Note: the PDK is modified. The flow below ran on IHP SG13G2 with a modified .lib file, in which the cells' delays, pin capacitances and power were randomly rescaled. The results are therefore not those of the original IHP SG13G2. The other PDK files (.lef, .gds, wire RC) are unchanged.

`src/rtl/arb_mux_n_if.sv`:
```
// rtl/arb_mux_n_if.sv - channel, output and control bundle for the N-way arbitrating mux
interface arb_mux_n_if #(
  parameter int WIDTH = 32,
  parameter int NCH   = 8,
  parameter int SEL_W = 3
);
  logic [NCH*WIDTH-1:0] in_data;
  logic [NCH-1:0]       in_valid;
  logic [NCH-1:0]       in_ready;
  logic                 mode;
  logic                 force_en;
  logic [SEL_W-1:0]     force_sel;
  logic [WIDTH-1:0]     out_data;
  logic                 out_valid;
  logic                 out_ready;
  logic [SEL_W-1:0]     out_ch;
  logic [15:0]          xfer_cnt;

  modport slave (
    input  in_data, in_valid, mode, force_en, force_sel, out_ready,
    output in_ready, out_data, out_valid, out_ch, xfer_cnt
  );

  modport master (
    output in_data, in_valid, mode, force_en, force_sel, out_ready,
    input  in_ready, out_data, out_valid, out_ch, xfer_cnt
  );
endinterface

```
`src/rtl/arb_mux_n.sv`:
```
// rtl/arb_mux_n.sv - N-channel arbiter (round-robin / fixed / forced) feeding a one-word output slot
module arb_mux_n #(
  parameter int WIDTH = 32,
  parameter int NCH   = 8,
  parameter int SEL_W = 3
) (
  input  logic       clk,
  input  logic       rst_n,
  arb_mux_n_if.slave bus
);
  logic [NCH-1:0]   eligible;
  logic [SEL_W-1:0] rr_ptr;
  logic [SEL_W-1:0] grant_idx;
  logic             grant_found;
  logic [SEL_W:0]   cand;
  logic             acc;
  logic             xfer;

  // Forcing a channel outside 0..NCH-1 leaves nothing eligible.
  always_comb begin
    eligible = bus.in_valid;
    if (bus.force_en) begin
      eligible = '0;
      if ({1'b0, bus.force_sel} < (SEL_W+1)'(NCH))
        eligible[bus.force_sel] = bus.in_valid[bus.force_sel];
    end
  end

  // Fixed priority scans from 0; round-robin scans upward from rr_ptr with wrap.
  always_comb begin
    grant_found = 1'b0;
    grant_idx   = '0;
    cand        = '0;
    for (int k = 0; k < NCH; k++) begin
      if (bus.mode) begin
        cand = (SEL_W+1)'(k);
      end else begin
        cand = {1'b0, rr_ptr} + (SEL_W+1)'(k);
        if (cand >= (SEL_W+1)'(NCH))
          cand = cand - (SEL_W+1)'(NCH);
      end
      if (!grant_found && eligible[cand[SEL_W-1:0]]) begin
        grant_found = 1'b1;
        grant_idx   = cand[SEL_W-1:0];
      end
    end
  end

  assign acc          = !bus.out_valid || bus.out_ready;
  assign xfer         = rst_n && acc && grant_found;
  assign bus.in_ready = xfer ? (NCH'(1) << grant_idx) : '0;

  always_ff @(posedge clk or negedge rst_n) begin
    if (!rst_n) begin
      bus.out_valid <= 1'b0;
      bus.out_data  <= '0;
      bus.out_ch    <= '0;
      rr_ptr        <= '0;
      bus.xfer_cnt  <= '0;
    end else if (xfer) begin
      bus.out_valid <= 1'b1;
      bus.out_data  <= bus.in_data[grant_idx*WIDTH +: WIDTH];
      bus.out_ch    <= grant_idx;
      rr_ptr        <= (grant_idx == SEL_W'(NCH-1)) ? '0 : grant_idx + SEL_W'(1);
      bus.xfer_cnt  <= bus.xfer_cnt + 16'd1;
    end else if (bus.out_ready) begin
      bus.out_valid <= 1'b0;
    end
  end
endmodule

```
`src/flat_wrapper.sv`:
```
// flat-port wrapper written by rule: the top's interface ports become plain ports
module arb_mux_n_flat 
#(
  parameter int WIDTH = 32,
  parameter int NCH   = 8,
  parameter int SEL_W = 3
)
  (clk, rst_n, bus_in_data, bus_in_valid, bus_mode, bus_force_en, bus_force_sel, bus_out_ready, bus_in_ready, bus_out_data, bus_out_valid, bus_out_ch, bus_xfer_cnt);
  arb_mux_n_if #(.WIDTH(WIDTH), .NCH(NCH), .SEL_W(SEL_W)) bus_i ();
  input  logic clk;
  input  logic rst_n;
  input wire logic [$bits(bus_i.in_data)-1:0] bus_in_data;
  input wire logic [$bits(bus_i.in_valid)-1:0] bus_in_valid;
  input wire logic [$bits(bus_i.mode)-1:0] bus_mode;
  input wire logic [$bits(bus_i.force_en)-1:0] bus_force_en;
  input wire logic [$bits(bus_i.force_sel)-1:0] bus_force_sel;
  input wire logic [$bits(bus_i.out_ready)-1:0] bus_out_ready;
  output wire logic [$bits(bus_i.in_ready)-1:0] bus_in_ready;
  output wire logic [$bits(bus_i.out_data)-1:0] bus_out_data;
  output wire logic [$bits(bus_i.out_valid)-1:0] bus_out_valid;
  output wire logic [$bits(bus_i.out_ch)-1:0] bus_out_ch;
  output wire logic [$bits(bus_i.xfer_cnt)-1:0] bus_xfer_cnt;
  assign bus_i.in_data = bus_in_data;
  assign bus_i.in_valid = bus_in_valid;
  assign bus_i.mode = bus_mode;
  assign bus_i.force_en = bus_force_en;
  assign bus_i.force_sel = bus_force_sel;
  assign bus_i.out_ready = bus_out_ready;
  assign bus_in_ready = bus_i.in_ready;
  assign bus_out_data = bus_i.out_data;
  assign bus_out_valid = bus_i.out_valid;
  assign bus_out_ch = bus_i.out_ch;
  assign bus_xfer_cnt = bus_i.xfer_cnt;
  arb_mux_n #(.WIDTH(WIDTH), .NCH(NCH), .SEL_W(SEL_W)) u_core (.clk(clk), .rst_n(rst_n), .bus(bus_i));
endmodule
```
`config.mk`:
```
export PLATFORM = ihp-sg13g2
export DESIGN_NAME = arb_mux_n_flat
export DESIGN_NICKNAME = d
export VERILOG_FILES = /design/src/rtl/arb_mux_n_if.sv /design/src/rtl/arb_mux_n.sv /design/src/flat_wrapper.sv
export SDC_FILE = /design/constraint.sdc
export NUM_CORES = 1
export LEC_CHECK = 0
export BUFFER_PORTS_ARGS = -buffer_cell sg13g2_buf_2
export CAP_MARGIN = 20
export CORE_ASPECT_RATIO = 0.9
export CORE_UTILIZATION = 35
export DETAILED_ROUTE_END_ITERATION = 6
export LIB_FILES = /design/modified/sg13g2_stdcell_typ_1p20V_25C.lib
export PLACE_DENSITY_LB_ADDON = 0.25
export SLEW_MARGIN = 5
export SYNTH_ARGS = -nofsm -noshare
export SYNTH_HDL_FRONTEND = slang
export SYNTH_SLANG_ARGS = --single-unit
export TNS_END_PERCENT = 100
```
`constraint.sdc`:
```
create_clock -name clk -period 4.6 [get_ports clk]
set_clock_uncertainty 0.15 [all_clocks]
set_input_delay 1.15 -clock clk [delete_from_list [all_inputs] [get_ports clk]]
set_output_delay 1.15 -clock clk [all_outputs]
set_load 0.02 [all_outputs]
```
`ihp-sg13g2_excerpts/config.mk`:
```
# From ihp-sg13g2/config.mk (excerpt)
# A value set with ?= is a default, which the design's own settings replace.
export DONT_USE_CELLS += \
sg13g2_lgcp_1 \
sg13g2_sighold \
sg13g2_slgcp_1 \
sg13g2_dfrbp_2
export IO_PLACER_V ?= Metal2
export IO_PLACER_H ?= Metal3
export MIN_ROUTING_LAYER    ?= Metal2
export MAX_ROUTING_LAYER    ?= Metal5
```
`ihp-sg13g2_excerpts/tech.lef`:
```
# From ihp-sg13g2/lef/sg13g2_tech.lef (excerpt)
LAYER Metal2
  TYPE ROUTING ;
  DIRECTION VERTICAL ;
  PITCH 0.48 ;
  WIDTH 0.20 ;
END Metal2
LAYER Metal3
  TYPE ROUTING ;
  DIRECTION HORIZONTAL ;
  PITCH 0.42 ;
  WIDTH 0.20 ;
END Metal3
LAYER Metal4
  TYPE ROUTING ;
  DIRECTION VERTICAL ;
  PITCH 0.48 ;
  WIDTH 0.20 ;
END Metal4
LAYER Metal5
  TYPE ROUTING ;
  DIRECTION HORIZONTAL ;
  PITCH 0.42 ;
  WIDTH 0.20 ;
END Metal5
# From ihp-sg13g2/lef/sg13g2_stdcell.lef (excerpt)
SITE CoreSite
  CLASS CORE ;
  SIZE 0.48 BY 3.78 ;
END CoreSite
```
`ihp-sg13g2_excerpts/setRC.tcl`:
```
# From ihp-sg13g2/setRC.tcl (excerpt)
# Resistance in kohm and capacitance in pF, per um of wire. Final timing uses extracted values instead.
set_layer_rc -layer Metal2 -resistance 2.53519E-03 -capacitance 1.69121E-04
set_layer_rc -layer Metal3 -resistance 1.54329E-03 -capacitance 1.82832E-04
set_layer_rc -layer Metal4 -resistance 6.31424E-04 -capacitance 1.66454E-04
set_layer_rc -layer Metal5 -resistance 6.84051E-04 -capacitance 8.57431E-05
set_wire_rc -signal -resistance 2.07259E-03 -capacitance 1.73072E-04
set_wire_rc -clock -resistance 2.48603E-03 -capacitance 1.44812E-04
```
`ihp-sg13g2_excerpts/modified/cells.lib`:
```
/* modified .lib (not the original values) */
/* An excerpt, not the whole library; the values are the modified ones that the flow read. It holds,
   for a selection of cell families, the type with the most instances after synthesis (run 1). It
   also covers part of the worst setup path after layout (run 1). Delay tables are given for some
   arcs of that path, cut to the rows and columns near its slews and loads. Where several tables fit
   an arc's edges, the slowest sets its delay; tables that set no delay on this path are left out.
   Further tables are examples, with their first few index points only. Everything else is left out.
   */
/* /design/modified/sg13g2_stdcell_typ_1p20V_25C.lib (modified) */
library (sg13g2_stdcell_typ_1p20V_25C) {
  delay_model : table_lookup;
  capacitive_load_unit (1,pf);
  leakage_power_unit : "1pW";
  time_unit : "1ns";
  voltage_unit : "1V";
  nom_voltage : 1.2;
  power_lut_template (POWER_7x7ds1) {
    variable_1 : input_transition_time;
    variable_2 : total_output_net_capacitance;
  }
  lu_table_template (TIMING_DELAY_7x7ds1) {
    variable_1 : input_net_transition;
    variable_2 : total_output_net_capacitance;
  }
  power_lut_template (passive_POWER_7x1ds1) {
    variable_1 : input_transition_time;
  }
  cell (sg13g2_a21oi_1) {
    area : 9.072;
    cell_leakage_power : 53.8042;
    pin (Y) {
      direction : "output";
      function : "!((A1*A2)+B1)";
      max_capacitance : 0.3;
    }
    pin (A1) {
      direction : "input";
      capacitance : 0.00331531;
    }
    pin (A2) {
      direction : "input";
      capacitance : 0.00335444;
    }
    pin (B1) {
      direction : "input";
      capacitance : 0.00316612;
    }
  }
  cell (sg13g2_a21oi_2) {
    area : 14.5152;
    pin (Y) {
      direction : "output";
      function : "!((A1*A2)+B1)";
      max_capacitance : 0.6;
      timing () {
        related_pin : "B1";
        timing_sense : negative_unate;
        timing_type : combinational;
        when : "(A1 * !A2)";
        cell_fall (TIMING_DELAY_7x7ds1) {
          index_1 ("0.0186, 0.0966");
          index_2 ("0.001, 0.0468");
          values ( \
            "0.0210426, 0.0776053", \
            "0.0414355, 0.125987" \
          );
        }
      }
    }
    pin (A1) {
      direction : "input";
      capacitance : 0.00639434;
    }
    pin (A2) {
      direction : "input";
      capacitance : 0.00668831;
    }
    pin (B1) {
      direction : "input";
      capacitance : 0.00620412;
    }
  }
  cell (sg13g2_a221oi_1) {
    area : 14.5152;
    pin (Y) {
      direction : "output";
      function : "!((A1*A2)+(B1*B2)+C1)";
      max_capacitance : 0.3;
      timing () {
        related_pin : "B2";
        timing_sense : negative_unate;
        timing_type : combinational;
        when : "(A1 * !A2 * B1 * !C1)";
        cell_rise (TIMING_DELAY_7x7ds1) {
          index_1 ("0.0966, 0.174");
          index_2 ("0.001, 0.0234");
          values ( \
            "0.14308, 0.354469", \
            "0.165363, 0.382558" \
          );
        }
      }
    }
    pin (A1) {
      direction : "input";
      capacitance : 0.00326321;
    }
    pin (A2) {
      direction : "input";
      capacitance : 0.00330272;
    }
    pin (B1) {
      direction : "input";
      capacitance : 0.00321698;
    }
    pin (B2) {
      direction : "input";
      capacitance : 0.00332265;
    }
    pin (C1) {
      direction : "input";
      capacitance : 0.00314149;
    }
  }
  cell (sg13g2_and2_1) {
    area : 9.072;
    cell_leakage_power : 110.088;
    pin (X) {
      direction : "output";
      function : "(A*B)";
      max_capacitance : 0.3;
      timing () {
        related_pin : "B";
        timing_sense : positive_unate;
        timing_type : combinational;
        cell_rise (TIMING_DELAY_7x7ds1) {
          index_1 ("0.0186, 0.0966, 0.174");
          index_2 ("0.001, 0.0234, 0.039");
          values ( \
            "0.0651952, 0.12853, 0.168633", \
            "0.0936394, 0.157701, 0.197855", \
            "0.113031, 0.178195, 0.218402" \
          );
        }
      }
    }
    pin (A) {
      direction : "input";
      capacitance : 0.00269511;
    }
    pin (B) {
      direction : "input";
      capacitance : 0.00268829;
    }
  }
  cell (sg13g2_buf_1) {
    area : 7.2576;
    cell_leakage_power : 87.1504;
    pin (X) {
      direction : "output";
      function : "A";
      max_capacitance : 0.3;
    }
    pin (A) {
      direction : "input";
      capacitance : 0.00237656;
    }
  }
  cell (sg13g2_buf_2) {
    area : 9.072;
    pin (X) {
      direction : "output";
      function : "A";
      max_capacitance : 0.6;
      timing () {
        related_pin : "A";
        timing_sense : positive_unate;
        timing_type : combinational;
        cell_rise (TIMING_DELAY_7x7ds1) {
          index_1 ("0.0186, 0.0966, 0.174");
          index_2 ("0.001, 0.0468");
          values ( \
            "0.0325196, 0.0731972", \
            "0.0542349, 0.0955393", \
            "0.0682851, 0.110449" \
          );
        }
      }
    }
    pin (A) {
      direction : "input";
      capacitance : 0.00275022;
    }
  }
  cell (sg13g2_dfrbpq_1) {
    area : 48.9888;
    cell_leakage_power : 285.889;
    pin (Q) {
      direction : "output";
      function : "IQ";
      max_capacitance : 0.3;
      timing () {
        related_pin : "CLK";
        timing_sense : non_unate;
        timing_type : rising_edge;
        cell_rise (TIMING_DELAY_7x7ds1) {
          index_1 ("0.0186, 0.0966, 0.174");
          index_2 ("0.001, 0.0234, 0.039");
          values ( \
            "0.103166, 0.146227, 0.174816", \
            "0.127963, 0.171403, 0.200068", \
            "0.144904, 0.188265, 0.216923" \
          );
        }
      }
    }
    pin (CLK) {
      direction : "input";
      capacitance : 0.00238192;
      internal_power () {
        rise_power (passive_POWER_7x1ds1) {
          index_1 ("0.0186, 0.0966, 0.174");
          values ( \
            "0.0142504, 0.013752, 0.0137861" \
          );
        }
      }
    }
    pin (D) {
      direction : "input";
      capacitance : 0.00122087;
    }
    pin (RESET_B) {
      direction : "input";
      capacitance : 0.00437453;
    }
    ff (IQ,IQN) {
      clear : "RESET_B'";
      clocked_on : "CLK";
      next_state : "D";
    }
  }
  cell (sg13g2_inv_1) {
    area : 5.4432;
    cell_leakage_power : 28.9815;
    pin (Y) {
      direction : "output";
      function : "!(A)";
      max_capacitance : 0.3;
      timing () {
        related_pin : "A";
        timing_sense : negative_unate;
        timing_type : combinational;
        cell_rise (TIMING_DELAY_7x7ds1) {
          index_1 ("0.0186, 0.0966");
          index_2 ("0.001, 0.0234, 0.039");
          values ( \
            "0.0166574, 0.0687665, 0.103791", \
            "0.0322651, 0.103177, 0.139597" \
          );
        }
      }
    }
    pin (A) {
      direction : "input";
      capacitance : 0.00252336;
    }
  }
  cell (sg13g2_mux2_1) {
    area : 18.144;
    cell_leakage_power : 128.096;
    pin (X) {
      direction : "output";
      function : "(!S*A0)+(S*A1)";
      max_capacitance : 0.3;
      internal_power () {
        related_pin : "S";
        rise_power (POWER_7x7ds1) {
          index_1 ("0.0186, 0.0966");
          index_2 ("0.001, 0.0234, 0.039");
          values ( \
            "0.0087137, 0.00907908, 0.00910548", \
            "0.00862601, 0.00897286, 0.00902892" \
          );
        }
      }
    }
    pin (A0) {
      direction : "input";
      capacitance : 0.00244688;
    }
    pin (A1) {
      direction : "input";
      capacitance : 0.00253846;
    }
    pin (S) {
      direction : "input";
      capacitance : 0.00444427;
    }
  }
  cell (sg13g2_mux4_1) {
    area : 38.1024;
    pin (X) {
      direction : "output";
      function : "(A0*(!S0*!S1))+(A1*(S0*!S1))+(A2*(!S0*S1))+(A3*(S0*S1))";
      max_capacitance : 0.3;
      timing () {
        related_pin : "A2";
        timing_sense : positive_unate;
        timing_type : combinational;
        cell_rise (TIMING_DELAY_7x7ds1) {
          index_1 ("0.0186, 0.0966, 0.174");
          index_2 ("0.001, 0.0234, 0.039");
          values ( \
            "0.138196, 0.216392, 0.260168", \
            "0.171095, 0.249383, 0.293166", \
            "0.198542, 0.277811, 0.321694" \
          );
        }
      }
    }
    pin (A0) {
      direction : "input";
      capacitance : 0.00244851;
    }
    pin (A1) {
      direction : "input";
      capacitance : 0.00242857;
    }
    pin (A2) {
      direction : "input";
      capacitance : 0.00244732;
    }
    pin (A3) {
      direction : "input";
      capacitance : 0.00250167;
    }
    pin (S0) {
      direction : "input";
      capacitance : 0.00725893;
    }
    pin (S1) {
      direction : "input";
      capacitance : 0.00441588;
    }
  }
  cell (sg13g2_nand2_1) {
    area : 7.2576;
    cell_leakage_power : 46.31;
    pin (Y) {
      direction : "output";
      function : "!(A*B)";
      max_capacitance : 0.3;
      timing () {
        related_pin : "A";
        timing_sense : negative_unate;
        timing_type : combinational;
        cell_rise (TIMING_DELAY_7x7ds1) {
          index_1 ("0.0186, 0.0966, 0.174");
          index_2 ("0.001, 0.0234");
          values ( \
            "0.0247626, 0.0946777", \
            "0.0476391, 0.141169", \
            "0.0590554, 0.178006" \
          );
        }
      }
    }
    pin (A) {
      direction : "input";
      capacitance : 0.00256848;
    }
    pin (B) {
      direction : "input";
      capacitance : 0.00265053;
    }
  }
  cell (sg13g2_nor2b_1) {
    area : 9.072;
    cell_leakage_power : 76.8522;
    pin (Y) {
      direction : "output";
      function : "!(A+!B_N)";
      max_capacitance : 0.3;
      internal_power () {
        related_pin : "B_N";
        rise_power (POWER_7x7ds1) {
          index_1 ("0.0186, 0.0966");
          index_2 ("0.001, 0.0234, 0.039");
          values ( \
            "0.00375462, 0.00389855, 0.00388828", \
            "0.00366889, 0.00385312, 0.00393373" \
          );
        }
      }
    }
    pin (A) {
      direction : "input";
      capacitance : 0.00248496;
    }
    pin (B_N) {
      direction : "input";
      capacitance : 0.00192604;
    }
  }
  cell (sg13g2_nor3_2) {
    area : 16.3296;
    pin (Y) {
      direction : "output";
      function : "!(A+B+C)";
      max_capacitance : 0.6;
      timing () {
        related_pin : "A";
        timing_sense : negative_unate;
        timing_type : combinational;
        cell_rise (TIMING_DELAY_7x7ds1) {
          index_1 ("0.0186, 0.0966");
          index_2 ("0.001, 0.0468, 0.078");
          values ( \
            "0.0768024, 0.301964, 0.453012", \
            "0.104379, 0.332058, 0.483652" \
          );
        }
      }
    }
    pin (A) {
      direction : "input";
      capacitance : 0.00489574;
    }
    pin (B) {
      direction : "input";
      capacitance : 0.00488903;
    }
    pin (C) {
      direction : "input";
      capacitance : 0.00473607;
    }
  }
  cell (sg13g2_o21ai_1) {
    area : 9.072;
    cell_leakage_power : 94.98;
    pin (Y) {
      direction : "output";
      function : "!((A1+A2)*B1)";
      max_capacitance : 0.3;
      timing () {
        related_pin : "A1";
        timing_sense : negative_unate;
        timing_type : combinational;
        cell_rise (TIMING_DELAY_7x7ds1) {
          index_1 ("0.0186, 0.0966");
          index_2 ("0.001, 0.0234, 0.039");
          values ( \
            "0.0454522, 0.152066, 0.225069", \
            "0.0648368, 0.174102, 0.247297" \
          );
        }
      }
    }
    pin (A1) {
      direction : "input";
      capacitance : 0.0030344;
    }
    pin (A2) {
      direction : "input";
      capacitance : 0.00300654;
    }
    pin (B1) {
      direction : "input";
      capacitance : 0.00288867;
    }
  }
  cell (sg13g2_or3_1) {
    area : 12.7008;
    cell_leakage_power : 53.6461;
    pin (X) {
      direction : "output";
      function : "(A+B+C)";
      max_capacitance : 0.3;
      timing () {
        related_pin : "B";
        timing_sense : positive_unate;
        timing_type : combinational;
        cell_rise (TIMING_DELAY_7x7ds1) {
          index_1 ("0.0966, 0.174, 0.3294");
          index_2 ("0.0234, 0.039, 0.0648");
          values ( \
            "0.117727, 0.148205, 0.198262", \
            "0.136599, 0.167048, 0.217115", \
            "0.164365, 0.19497, 0.244875" \
          );
        }
      }
    }
    pin (A) {
      direction : "input";
      capacitance : 0.00210133;
    }
    pin (B) {
      direction : "input";
      capacitance : 0.00204738;
    }
    pin (C) {
      direction : "input";
      capacitance : 0.00194649;
    }
  }
  cell (sg13g2_xnor2_1) {
    area : 14.5152;
    cell_leakage_power : 151.918;
    pin (Y) {
      direction : "output";
      function : "!(A^B)";
      max_capacitance : 0.3;
      timing () {
        related_pin : "A";
        timing_sense : non_unate;
        timing_type : combinational;
        cell_rise (TIMING_DELAY_7x7ds1) {
          index_1 ("0.0186, 0.0966");
          index_2 ("0.001, 0.0234");
          values ( \
            "0.0331816, 0.113713", \
            "0.0499821, 0.133336" \
          );
        }
      }
    }
    pin (A) {
      direction : "input";
      capacitance : 0.00432878;
    }
    pin (B) {
      direction : "input";
      capacitance : 0.003918;
    }
  }
}
```
The following results are with the modified .lib, not the original.
# Word-level counts from Yosys, hierarchy flattened
# Cells that the tools add are included.
# word_totals
ff_bits,55
inputBits,272
output_inout_bits,60
word_cells,121
# classes
n_addsub,17
order_cmp,18
eq_ne,1
shifts,2
n_mux,57
n_bitwise,1
n_reduce_logical,20
# ops
op,n
$shiftx 256x9->32,1
$mux 3,25
$lt 3x4->1 const B,9
$ge 4x4->1 const B,7
$bmux 1 s3,9
$sub 3x1->3 const B,8
$mux 1,20
$add 16x1->16 const B,1
$add 3x3->4 const B,4
$mux 8,2
$logic_and 1x1->1,10
$add 3x2->4 const B,2
$and 8x8->8,1
$logic_not 1->1,8
$shl 1x3->8 const A,1
$add 3x1->4 const B,1
$ge 3x4->1 const B,1
$add 3x1->3 const B,1
$demux 1 s3,1
$eq 3x3->1 const B,1
$ge 3x1->1 const B,1
$reduce_bool 2->1,1
$logic_or 1x1->1,1

# Depth between registers and ports, before layout
# Gate-level depths: netlist (run 1).
# logic_depth
word_depth,32
mapped_depth,20
ltp_nobuf,12

# Least setup slack after synthesis (run 1)
# Ideal clock, no wire load.
# synth_timing
kind,input to output
start,input bus_force_sel[0]
end,output bus_in_ready[3]
arrival_time_ns,2.964
required_ns,3.300
setup_slack_ns,0.336
path_stages,19
path_buffers,8
path_cell_list,buf_8 -> mux2_1 -> buf_2 -> mux4_1 -> buf_1 -> nor3_1 -> nor3_1 -> mux4_1 -> buf_1 -> a21o_1 -> o21ai_1 -> a221oi_1 -> nand2b_1 -> buf_2 -> buf_4 -> buf_2 -> buf_2 -> nand2b_1 -> nor2b_1
# synth_via
elab_chain_cells,32
word_cells_on_any_way,58
classes_between,order compare (2); shift (1); mux (38); bitwise (1); reduce/logical (16)
# synth_rtl
item,line_no,source
start: declaration,flat_wrapper.sv:16,input wire logic [$bits(bus_i.force_sel)-1:0] bus_force_sel;
$lt 3x4->1 (implied by the code) or $ge 3x1->1 (tied branches),arb_mux_n.sv:25,eligible[bus.force_sel] = bus.in_valid[bus.force_sel];
$logic_and 1x1->1 (implied by the code),arb_mux_n.sv:25,
$mux 1 (implied by the code),arb_mux_n.sv:25,
$demux 1 s3,arb_mux_n.sv:25,
$and 8x8->8 (no source line) (*),--,
$mux 8 (*),arb_mux_n.sv:22,if (bus.force_en) begin
$bmux 1 s3,arb_mux_n.sv:42,if (!grant_found && eligible[cand[SEL_W-1:0]]) begin
$mux 1 (implied by the code),arb_mux_n.sv:42,
[... 16 more ...],--,
$logic_not 1->1,arb_mux_n.sv:42,
$logic_and 1x1->1,arb_mux_n.sv:42,
$mux 1,arb_mux_n.sv:42,
$logic_not 1->1,arb_mux_n.sv:42,
$logic_and 1x1->1,arb_mux_n.sv:42,
$mux 3 or $mux 1 (tied branches),arb_mux_n.sv:42,
$shl 1x3->8 or $logic_and 1x1->1 (tied branches),"arb_mux_n.sv:51, arb_mux_n.sv:50",
$mux 8 (*),arb_mux_n.sv:51,assign bus.in_ready = xfer ? (NCH'(1) << grant_idx) : '0;
end: declaration,flat_wrapper.sv:18,output wire logic [$bits(bus_i.in_ready)-1:0] bus_in_ready;
# Every way passes the cells marked *; elsewhere a longest branch is shown, timed or not. The select of a mux whose other input is x is not followed.

# Final worst setup path (run 1)
# layout_timing
start,input bus_force_sel[0]
end,output bus_in_ready[1]
# The elaborated chain is that of the path after synthesis.

# Use of the excerpt's cells after synthesis (run 1)
# synth_cells_by_type
cell,n,area_um2
nor2b_1,80,725.8
mux2_1,79,1433.4
dfrbpq_1,55,2694.4
mux4_1,36,1371.7
o21ai_1,31,281.2
nand2_1,28,203.2
buf_1,24,174.2
buf_2,21,190.5
a21oi_1,15,136.1
and2_1,15,136.1
xnor2_1,14,203.2
a221oi_1,11,159.7
inv_1,11,59.9
or3_1,6,76.2
nor3_2,2,32.7
a21oi_2,1,14.5
types not in the excerpt (23),203,2291.1
all cells,632,10183.8

# Cell delays on the worst setup path of the routed design (run 1)
# Loads are pin plus wire capacitance. Wire resistance can move a delay away from a plain table lookup.
# layout_path_start
kind,input to output
port_arrival_ns,1.1500
# layout_arcs
cell,pins,edges,input_wire_delay_ns,input_transition_ns,output_load_pF,arc_delay_ns,out_arrival_ns
buf_2,A to X,fall to fall,0.0000,0.0001,0.0288,0.0516,1.2016
mux2_1,S to X,fall to rise,0.0005,0.0322,0.0187,0.1708,1.3729
mux4_1,A2 to X,rise to rise,0.0002,0.0864,0.0271,0.2552,1.6283
nor3_1,B to Y,rise to fall,0.0004,0.1205,0.0089,0.0950,1.7238
nor4_1,B to Y,fall to rise,0.0001,0.0614,0.0104,0.2612,1.9851
or3_1,B to X,rise to rise,0.0002,0.2602,0.0302,0.1651,2.1504
a21oi_2,B1 to Y,rise to fall,0.0004,0.0907,0.0218,0.0772,2.2280
a221oi_1,B2 to Y,fall to rise,0.0003,0.1126,0.0099,0.2322,2.4606
a21oi_1,B1 to Y,rise to fall,0.0001,0.1979,0.0102,0.1062,2.5669
nor3_2,A to Y,fall to rise,0.0001,0.0888,0.0165,0.1787,2.7457
and2_1,B to X,rise to rise,0.0001,0.1514,0.0232,0.1711,2.9169
nor2b_1,B_N to Y,rise to rise,0.0007,0.0950,0.0046,0.1381,3.0558
buf_2,A to X,rise to rise,0.0001,0.0674,0.0231,0.0658,3.1216
# layout_capture
arrival_time_ns,3.1219
required_ns,3.3000
setup_slack_ns,0.1781

The following results are with the modified .lib, not the original.
==> results of run 1 <==
-- routing by layer --
metal,global-route usage (%),up-vias,part of all wire (%)
Metal4,0.06147,2,1.7
Metal3,15.26,78,45
Metal1,-,3065,-
Metal2,22.76,2741,53
Metal5,0,-,0.013
-- cell families after synthesis --
| family | count (synthesis) | synth area share (%) |
|---|---|---|
| AOI/OAI and AO/OA | 76 | 7.835 |
| xor gates and xnor gates | 22 | 3.136 |
| buffers and inverters | 70 | 6.289 |
| DFF | 55 | 26.46 |
| muxes | 116 | 27.74 |
| and+or+nand+nor | 293 | 28.54 |
-- final timing paths --
path,slack [ns],cells after the start,end
worst max-delay path,0.18,13,bus_in_ready[1]
worst min-delay path,0.02,1,u_core.bus.xfer_cnt[15]$_DFFE_PN0P_
worst max register to register,1.62,20,u_core.bus.out_data[12]$_DFFE_PN0P_
worst min register to register,0.02,1,u_core.bus.xfer_cnt[15]$_DFFE_PN0P_
max in group asynchronous,2.88,4,u_core.bus.out_data[21]$_DFFE_PN0P_
min in group asynchronous,1.03,1,u_core.bus.out_data[16]$_DFFE_PN0P_
-- state kept, by name, summed over array words and instances (netlist names) --
signal / flops
u_core.bus.xfer_cnt: 16
u_core.bus.out_valid: 1
u_core.bus.out_data: 32
u_core.rr_ptr: 3
u_core.bus.out_ch: 3
-- final cells by class --
| class | count | share of cell area (%) |
|---|---|---|
| Sequential cell | 55 | 20.15 |
| Inverter | 13 | 0.5564 |
| Timing Repair Buffer | 399 | 26.18 |
| Clock inverter | 1 | 0.04071 |
| Clock buffer | 9 | 1.588 |
| Multi-Input combinational cell | 507 | 51.49 |
-- what timing repair did --
item	CTS	global route
resized for setup	0	5
setup buffers	0	2
endpoints found under the setup margin	0	8
-- stage by stage --
step | power (mW) | util, % | cells | setup WS, ns | hold slack, ns
6_report | 4.168 | 46.91 | 984 | 0.1781 | 0.01618
5_1_grt | 4.387 | 46.91 | 984 | 0.01540 | 0.02471
3_5_place_dp | 3.877 | 45.96 | 972 | 0.1593 | 0.01502
4_1_cts | 4.174 | 46.73 | 982 | 0.1516 | 0.01810
3_3_place_gp | 3.877 | 45.96 | 972 | 0.1702 | 0.01408
2_1_floorplan | 3.287 | - | 632 | 0.3355 | 0.04329
-- cells in the final DEF, fill, tap and decap left out, types with 3 or more instances in the layout --
cell,instances
nand4_1,6
nor2b_1,80
nor2_1,48
nor4_1,6
and3_1,4
inv_1,12
nand2b_1,21
nor3_1,27
nor4_2,20
mux2_1,79
nand3b_1,4
a21oi_2,3
or2_1,3
buf_2,333
a221oi_1,11
nand3_1,8
a21o_1,6
nor3_2,3
a21oi_1,13
o21ai_1,31
xor2_1,8
and2_1,15
xnor2_1,14
a22oi_1,12
buf_1,66
buf_8,9
and4_1,5
dfrbpq_1,55
or3_1,6
nand2_1,28
mux4_1,36
-- power by group through the flow --
stage	Combinational (mW)	Sequential [mW]	Clock, mW
floorplan	1.93	1.35	0
global placement	2.60	1.27	0
detailed placement	2.60	1.27	0
CTS	2.61	1.27	0.294
global route	2.78	1.29	0.313
finish	2.61	1.27	0.286
==> summary.txt, run 1 <==
Status
  • Outcome: finished, final reports clean

Setup path
  • Worst r2r src: u_core.rr_ptr[0]$_DFFE_PN0P_
  • Crit path buffers/inverters: 2
  • Critical Path Fanout Max: 6
  • Most used cell, CP: buf_2
  • Critical path class: primary input to output pin
  • Critical path's top delay family: simple AND/OR/NAND/NOR gates
  • Critical Path Slowest Stage Cell: mux4_1
  • Slowest cell delay on critical path: 0.26 ns
  • CP Cell Sequence: buf_2 > mux2_1 > mux4_1 > nor3_1 > nor4_1 > or3_1 > a21oi_2 > a221oi_1 > a21oi_1 > nor3_2 > and2_1 > nor2b_1 > buf_2
  • Critical path capture point type: output pin
  • Critical path launch point type: primary input
  • Crit. Startpoint: bus_force_sel[0]
  • Worst EP arrival: 3.12 ns
  • Critical path required time: 3.30 ns

Timing
  • Period utilisation layout: between 90% and 100%
  • Min Tclk post-route: 4.422 ns
  • Final Hold Viols: 0
  • Setup_tns: 0 ns
  • Finish-stage setup viols: 0
  • Max-fanout violation count: 0
  • Relative slew slack: between 80% and 90%
  • Unrepaired setup endpoints after global routing: false
  • Slew Limit Fails: 0
  • Slew @ Worst Pin: about 0.26 ns
  • Fmax: 226.1 MHz

Layout
  • Register Area: 2694 um^2
  • Layout cell share with drive strength beyond 1: 38.41%
  • Diodes inserted: 0
  • Area growth syn-to-layout: 31.28%
  • Final net count: ~1300
  • Fillers: 1732
  • Multi-input gate area: between 6000 and 7000 um^2
  • Design Area, Final: 13370 um^2

Power
  • Static Leak: 701.9 nW
  • Clock network fraction of total power: 6.9%
  • Seq pwr share: between 30% and 40%
  • Comb pwr share: 62.7%
  • Int Pwr: around 2.9 mW
  • Sw Ratio: 31.40%
  • P_sw: ~1.3 mW
  • Power per cell area: between 300 and 400 nW/um^2
  • VDD IR max: ~0.0042 V

Detailed routing
  • Wirelength, routed: 30.97 mm
  • Wirelength per Cell: 31.48 um
  • Vias per cell: 5.982
  • Antenna-violating nets left: 0
  • Wire length on Metal2: 16.50 mm
  • DRC: 0
  • Initial DRT Pass Iterations: 4
  • DR WL Metal4: between 500 and 600 um
  • Initial DRC count: about 270
  • WL Metal3: 13.94 mm
  • DR vias: 5886

Clock tree
  • Cts hold-fix bufs: 0
  • Clock root buffer: buf_8
  • Htree depth: 3
  • CTS max path bufs: 2
  • Num CTS Buffers: 9
  • Skew-Pair Late Insertion Delay: approximately 0.10 ns
  • CTS tree: built
  • Reg clk slew, reported paths: around 0.020 ns
  • Clk sinks: 55

Worst hold path
  • Hold Path Origin: u_core.bus.xfer_cnt[15]$_DFFE_PN0P_
  • Hold Crit Class: flop to flop

Place
  • HPWL after DPL: 27.09 mm
  • Post-Place Cell Area: 13100 um^2
  • GP Congestion: approximately 0.67
  • Buffers on Ports: 331

Synth
  • Mapped Nets: 904
  • Syn avg cell area: 16.11 um^2
  • Main synth FF type: dfrbpq_1
  • Cells after Synth: 632
  • Post-synth top cells: nor2b_1, mux2_1, dfrbpq_1
  • Warnings, synthesis: 1
  • Area contributors post-synth: dfrbpq_1, mux2_1, mux4_1, nor2b_1, nor4_2
  • Synth top area share: a little over a quarter
  • Most common cell in the synthesized netlist: nor2b_1
  • #FFs+latches synth: 55
  • Synth unique cells: 39
  • Mapped Area: 10180 um^2
  • Synth area leader: dfrbpq_1
  • Seq/Total Area, Yosys: 26.46%

Floorplan
  • Die area: ~42000 um^2
  • DIE WIDTH: 214.8 um
  • Total core area: approximately 29000 um^2
  • Ports: 332
  • Initial Utilization: 35.73%
  • Rows: 42
  • Die height: 196.8 um
  • Tapcell count: 0

GRT
  • Largest net degree at the start of global routing: 9
  • Vias in the first global route: around 6300
  • First-pass GRT wire length: 45.12 mm
  • GR Util All Layers: a little under a tenth
  • GR Overflow Total: 0
  • Initial antenna violation count: 0

Run
  • Max_cap viols: 0
(Power assumes the default switching activity.)
==> run 2: changes to the inputs <==
--- a/config.mk
+++ b/config.mk
@@ -11,9 +11,9 @@
 export CORE_UTILIZATION = 35
 export DETAILED_ROUTE_END_ITERATION = 6
 export LIB_FILES = /design/modified/sg13g2_stdcell_typ_1p20V_25C.lib
-export PLACE_DENSITY_LB_ADDON = 0.25
+export SETUP_SLACK_MARGIN = 0.02
 export SLEW_MARGIN = 5
 export SYNTH_ARGS = -nofsm -noshare
 export SYNTH_HDL_FRONTEND = slang
 export SYNTH_SLANG_ARGS = --single-unit
-export TNS_END_PERCENT = 100
+export TNS_END_PERCENT = 10
The following results are with the modified .lib, not the original.
==> summary.txt, run 2 (same netlist as run 1, synthesis figures left out) <==
Status
  • Outcome: finished, final reports clean

Detailed routing
  • DRC: 0
  • Initial DRC count: ~340
  • DR WL Metal4: 738 um
  • WL Metal3: 14.72 mm
  • Initial DRT Pass Iterations: 4
  • Antenna-violating nets left: 0
  • DR vias: roughly 6000
  • Wirelength per Cell: approximately 32 um
  • Wire length on Metal2: 16.39 mm
  • Vias per cell: 6.059
  • Wirelength, routed: 31.84 mm

Floorplan
  • Rows: 42
  • Tapcell count: 0
  • Initial Utilization: 35.73%
  • Die area: 42280 um^2
  • Ports: 332
  • Die height: 196.8 um
  • Total core area: roughly 29000 um^2
  • DIE WIDTH: 214.8 um

Place
  • Buffers on Ports: 331
  • HPWL after DPL: 27.86 mm
  • Post-Place Cell Area: approximately 13000 um^2
  • GP Congestion: 0.6521
  • Cells after DPL: between 900 and 1000
  • Worst slack at placement: 0.1481 ns

Layout
  • Max FFs per register: 32
  • Largest regs: u_core.bus.out_data (32), u_core.bus.xfer_cnt (16)
  • Largest reg by FF count: u_core.bus.out_data
  • Register Area: 2694 um^2
  • Layout cell share with drive strength beyond 1: 38.18%
  • Fillers: approximately 1700
  • Multi-input gate area: 6886 um^2
  • Post-layout util: 47.07%
  • Non-Filler Instances: 990
  • Most frequent cells in the layout: buf_2, nor2b_1, mux2_1
  • Design Area, Final: 13420 um^2
  • Diodes inserted: 0
  • Final net count: roughly 1300
  • Commonest non-fill, non-tap cell in the layout: buf_2
  • Area growth syn-to-layout: 31.73%

Setup path
  • Critical Path Fanout Max: 7
  • Critical Path Slowest Stage Cell: a221oi_1
  • Critical path launch point type: primary input
  • Critical path class: primary input to output pin
  • Crit path buffers/inverters: 2
  • Critical path's top delay family: simple AND/OR/NAND/NOR gates
  • Critical path capture point type: output pin
  • Worst EP arrival: approximately 3.2 ns
  • Critical path required time: 3.30 ns
  • CP Cell Sequence: buf_2 > mux2_1 > a221oi_1 > a22oi_1 > nor2b_2 > nand2b_2 > a221oi_1 > nand4_1 > and2_1 > a21oi_2 > nand2_2 > nor2b_1 > buf_2
  • Slowest cell delay on critical path: between 0.2 and 0.3 ns

Run
  • Max_cap viols: 0

Timing
  • Unrepaired setup endpoints after global routing: false
  • Max-fanout violation count: 0
  • Slew @ Worst Pin: 0.2789 ns
  • Setup_tns: 0 ns
  • Finish-stage setup viols: 0
  • Min Hold Slack: ~0.025 ns
  • Relative slew slack: between 80% and 90%
  • Final Hold Viols: 0
  • Period utilisation layout: 97.03%
  • Fmax: approximately 220 MHz
  • Min Tclk post-route: 4.463 ns
  • Worst setup slack after layout: 0.1366 ns
  • Slew Limit Fails: 0

Clock tree
  • Clk sinks: between 50 and 60
  • Cts hold-fix bufs: 0
  • Num CTS Buffers: 9
  • Htree depth: 3
  • CTS max path bufs: 2
  • Skew-Pair Late Insertion Delay: around 0.090 ns
  • CTS tree: built
  • Reg clk slew, reported paths: approximately 0.02 ns
  • Clock root buffer: buf_8

Power
  • Power per cell area: a little over 300 nW/um^2
  • VDD IR max: 0.003933 V
  • Static Leak: approximately 700 nW
  • Overall Power: 4.183 mW

GRT
  • GR Util All Layers: 9.608%
  • GR Overflow Total: 0
  • First-pass GRT wire length: between 40 and 50 mm
  • Vias in the first global route: 6407
  • Largest net degree at the start of global routing: 9
  • Initial antenna violation count: 0

Worst hold path
  • Hold Crit Class: flop to flop
[run 2: changes by cell type in the layout (fill, tap and decap cells not counted), sizes merged]
cell and change:
buf +6
[run 2: layout make-up]
type	instances	share of cell area, %
Sequential cell	55	20.08
Multi-Input combinational cell	507	51.33
Clock inverter	1	0.04057
Timing Repair Buffer	405	26.41
Clock buffer	9	1.582
Inverter	13	0.5545
[run 2: what timing repair did]
action,in CTS,in global routing
setup buffers,0,8
gates resized for setup,0,5
hold endpoints to repair,0,0
endpoints found under the setup margin,0,6
[run 2: where the power goes]
part | internal [mW] | switching (mW) | total, mW
logic | 1.49 | 1.14 | 2.63
registers | 1.20 | 0.0770 | 1.27
clock network | 0.173 | 0.106 | 0.279
[run 2: final timing paths]
| check | start | endpoint | slack (ns) | cells after the start |
|---|---|---|---|---|
| min | u_core.bus.xfer_cnt[15]$_DFFE_PN0P_ | u_core.bus.xfer_cnt[15]$_DFFE_PN0P_ | 0.03 | 1 |
| max reg2reg | u_core.rr_ptr[0]$_DFFE_PN0P_ | u_core.bus.out_data[4]$_DFFE_PN0P_ | 1.63 | 19 |
| min in group asynchronous | rst_n | u_core.bus.out_data[2]$_DFFE_PN0P_ | 1.04 | 1 |
| max | bus_force_sel[0] | bus_in_ready[6] | 0.14 | 13 |
| max in group asynchronous | rst_n | u_core.bus.out_data[28]$_DFFE_PN0P_ | 2.90 | 4 |
| min reg2reg | u_core.bus.xfer_cnt[15]$_DFFE_PN0P_ | u_core.bus.xfer_cnt[15]$_DFFE_PN0P_ | 0.03 | 1 |
[run 2: layer usage]
layer   global-route usage (%)  share of wire [%]  up-vias
Metal4                       0                2.3        0
Metal2                   22.55                 51     2807
Metal3                   16.39                 46      112
Metal5                       0                  0        -
Metal1                       -                  -     3079
[run 2: worst reg2reg max path, stage by stage (launching register included)]
cell and delay (ns):
dfrbpq_1 0.15, buf_1 0.10, nand2_1 0.12, xor2_1 0.07, nor2_1 0.23, inv_1 0.14, o21ai_1 0.20, a21oi_1 0.18
a21o_1 0.17, a221oi_1 0.15, nand2b_1 0.13, buf_1 0.09, buf_1 0.12, buf_1 0.12, buf_1 0.15, buf_1 0.13
buf_1 0.11, mux4_1 0.23, nor2_1 0.09, nor4_2 0.06
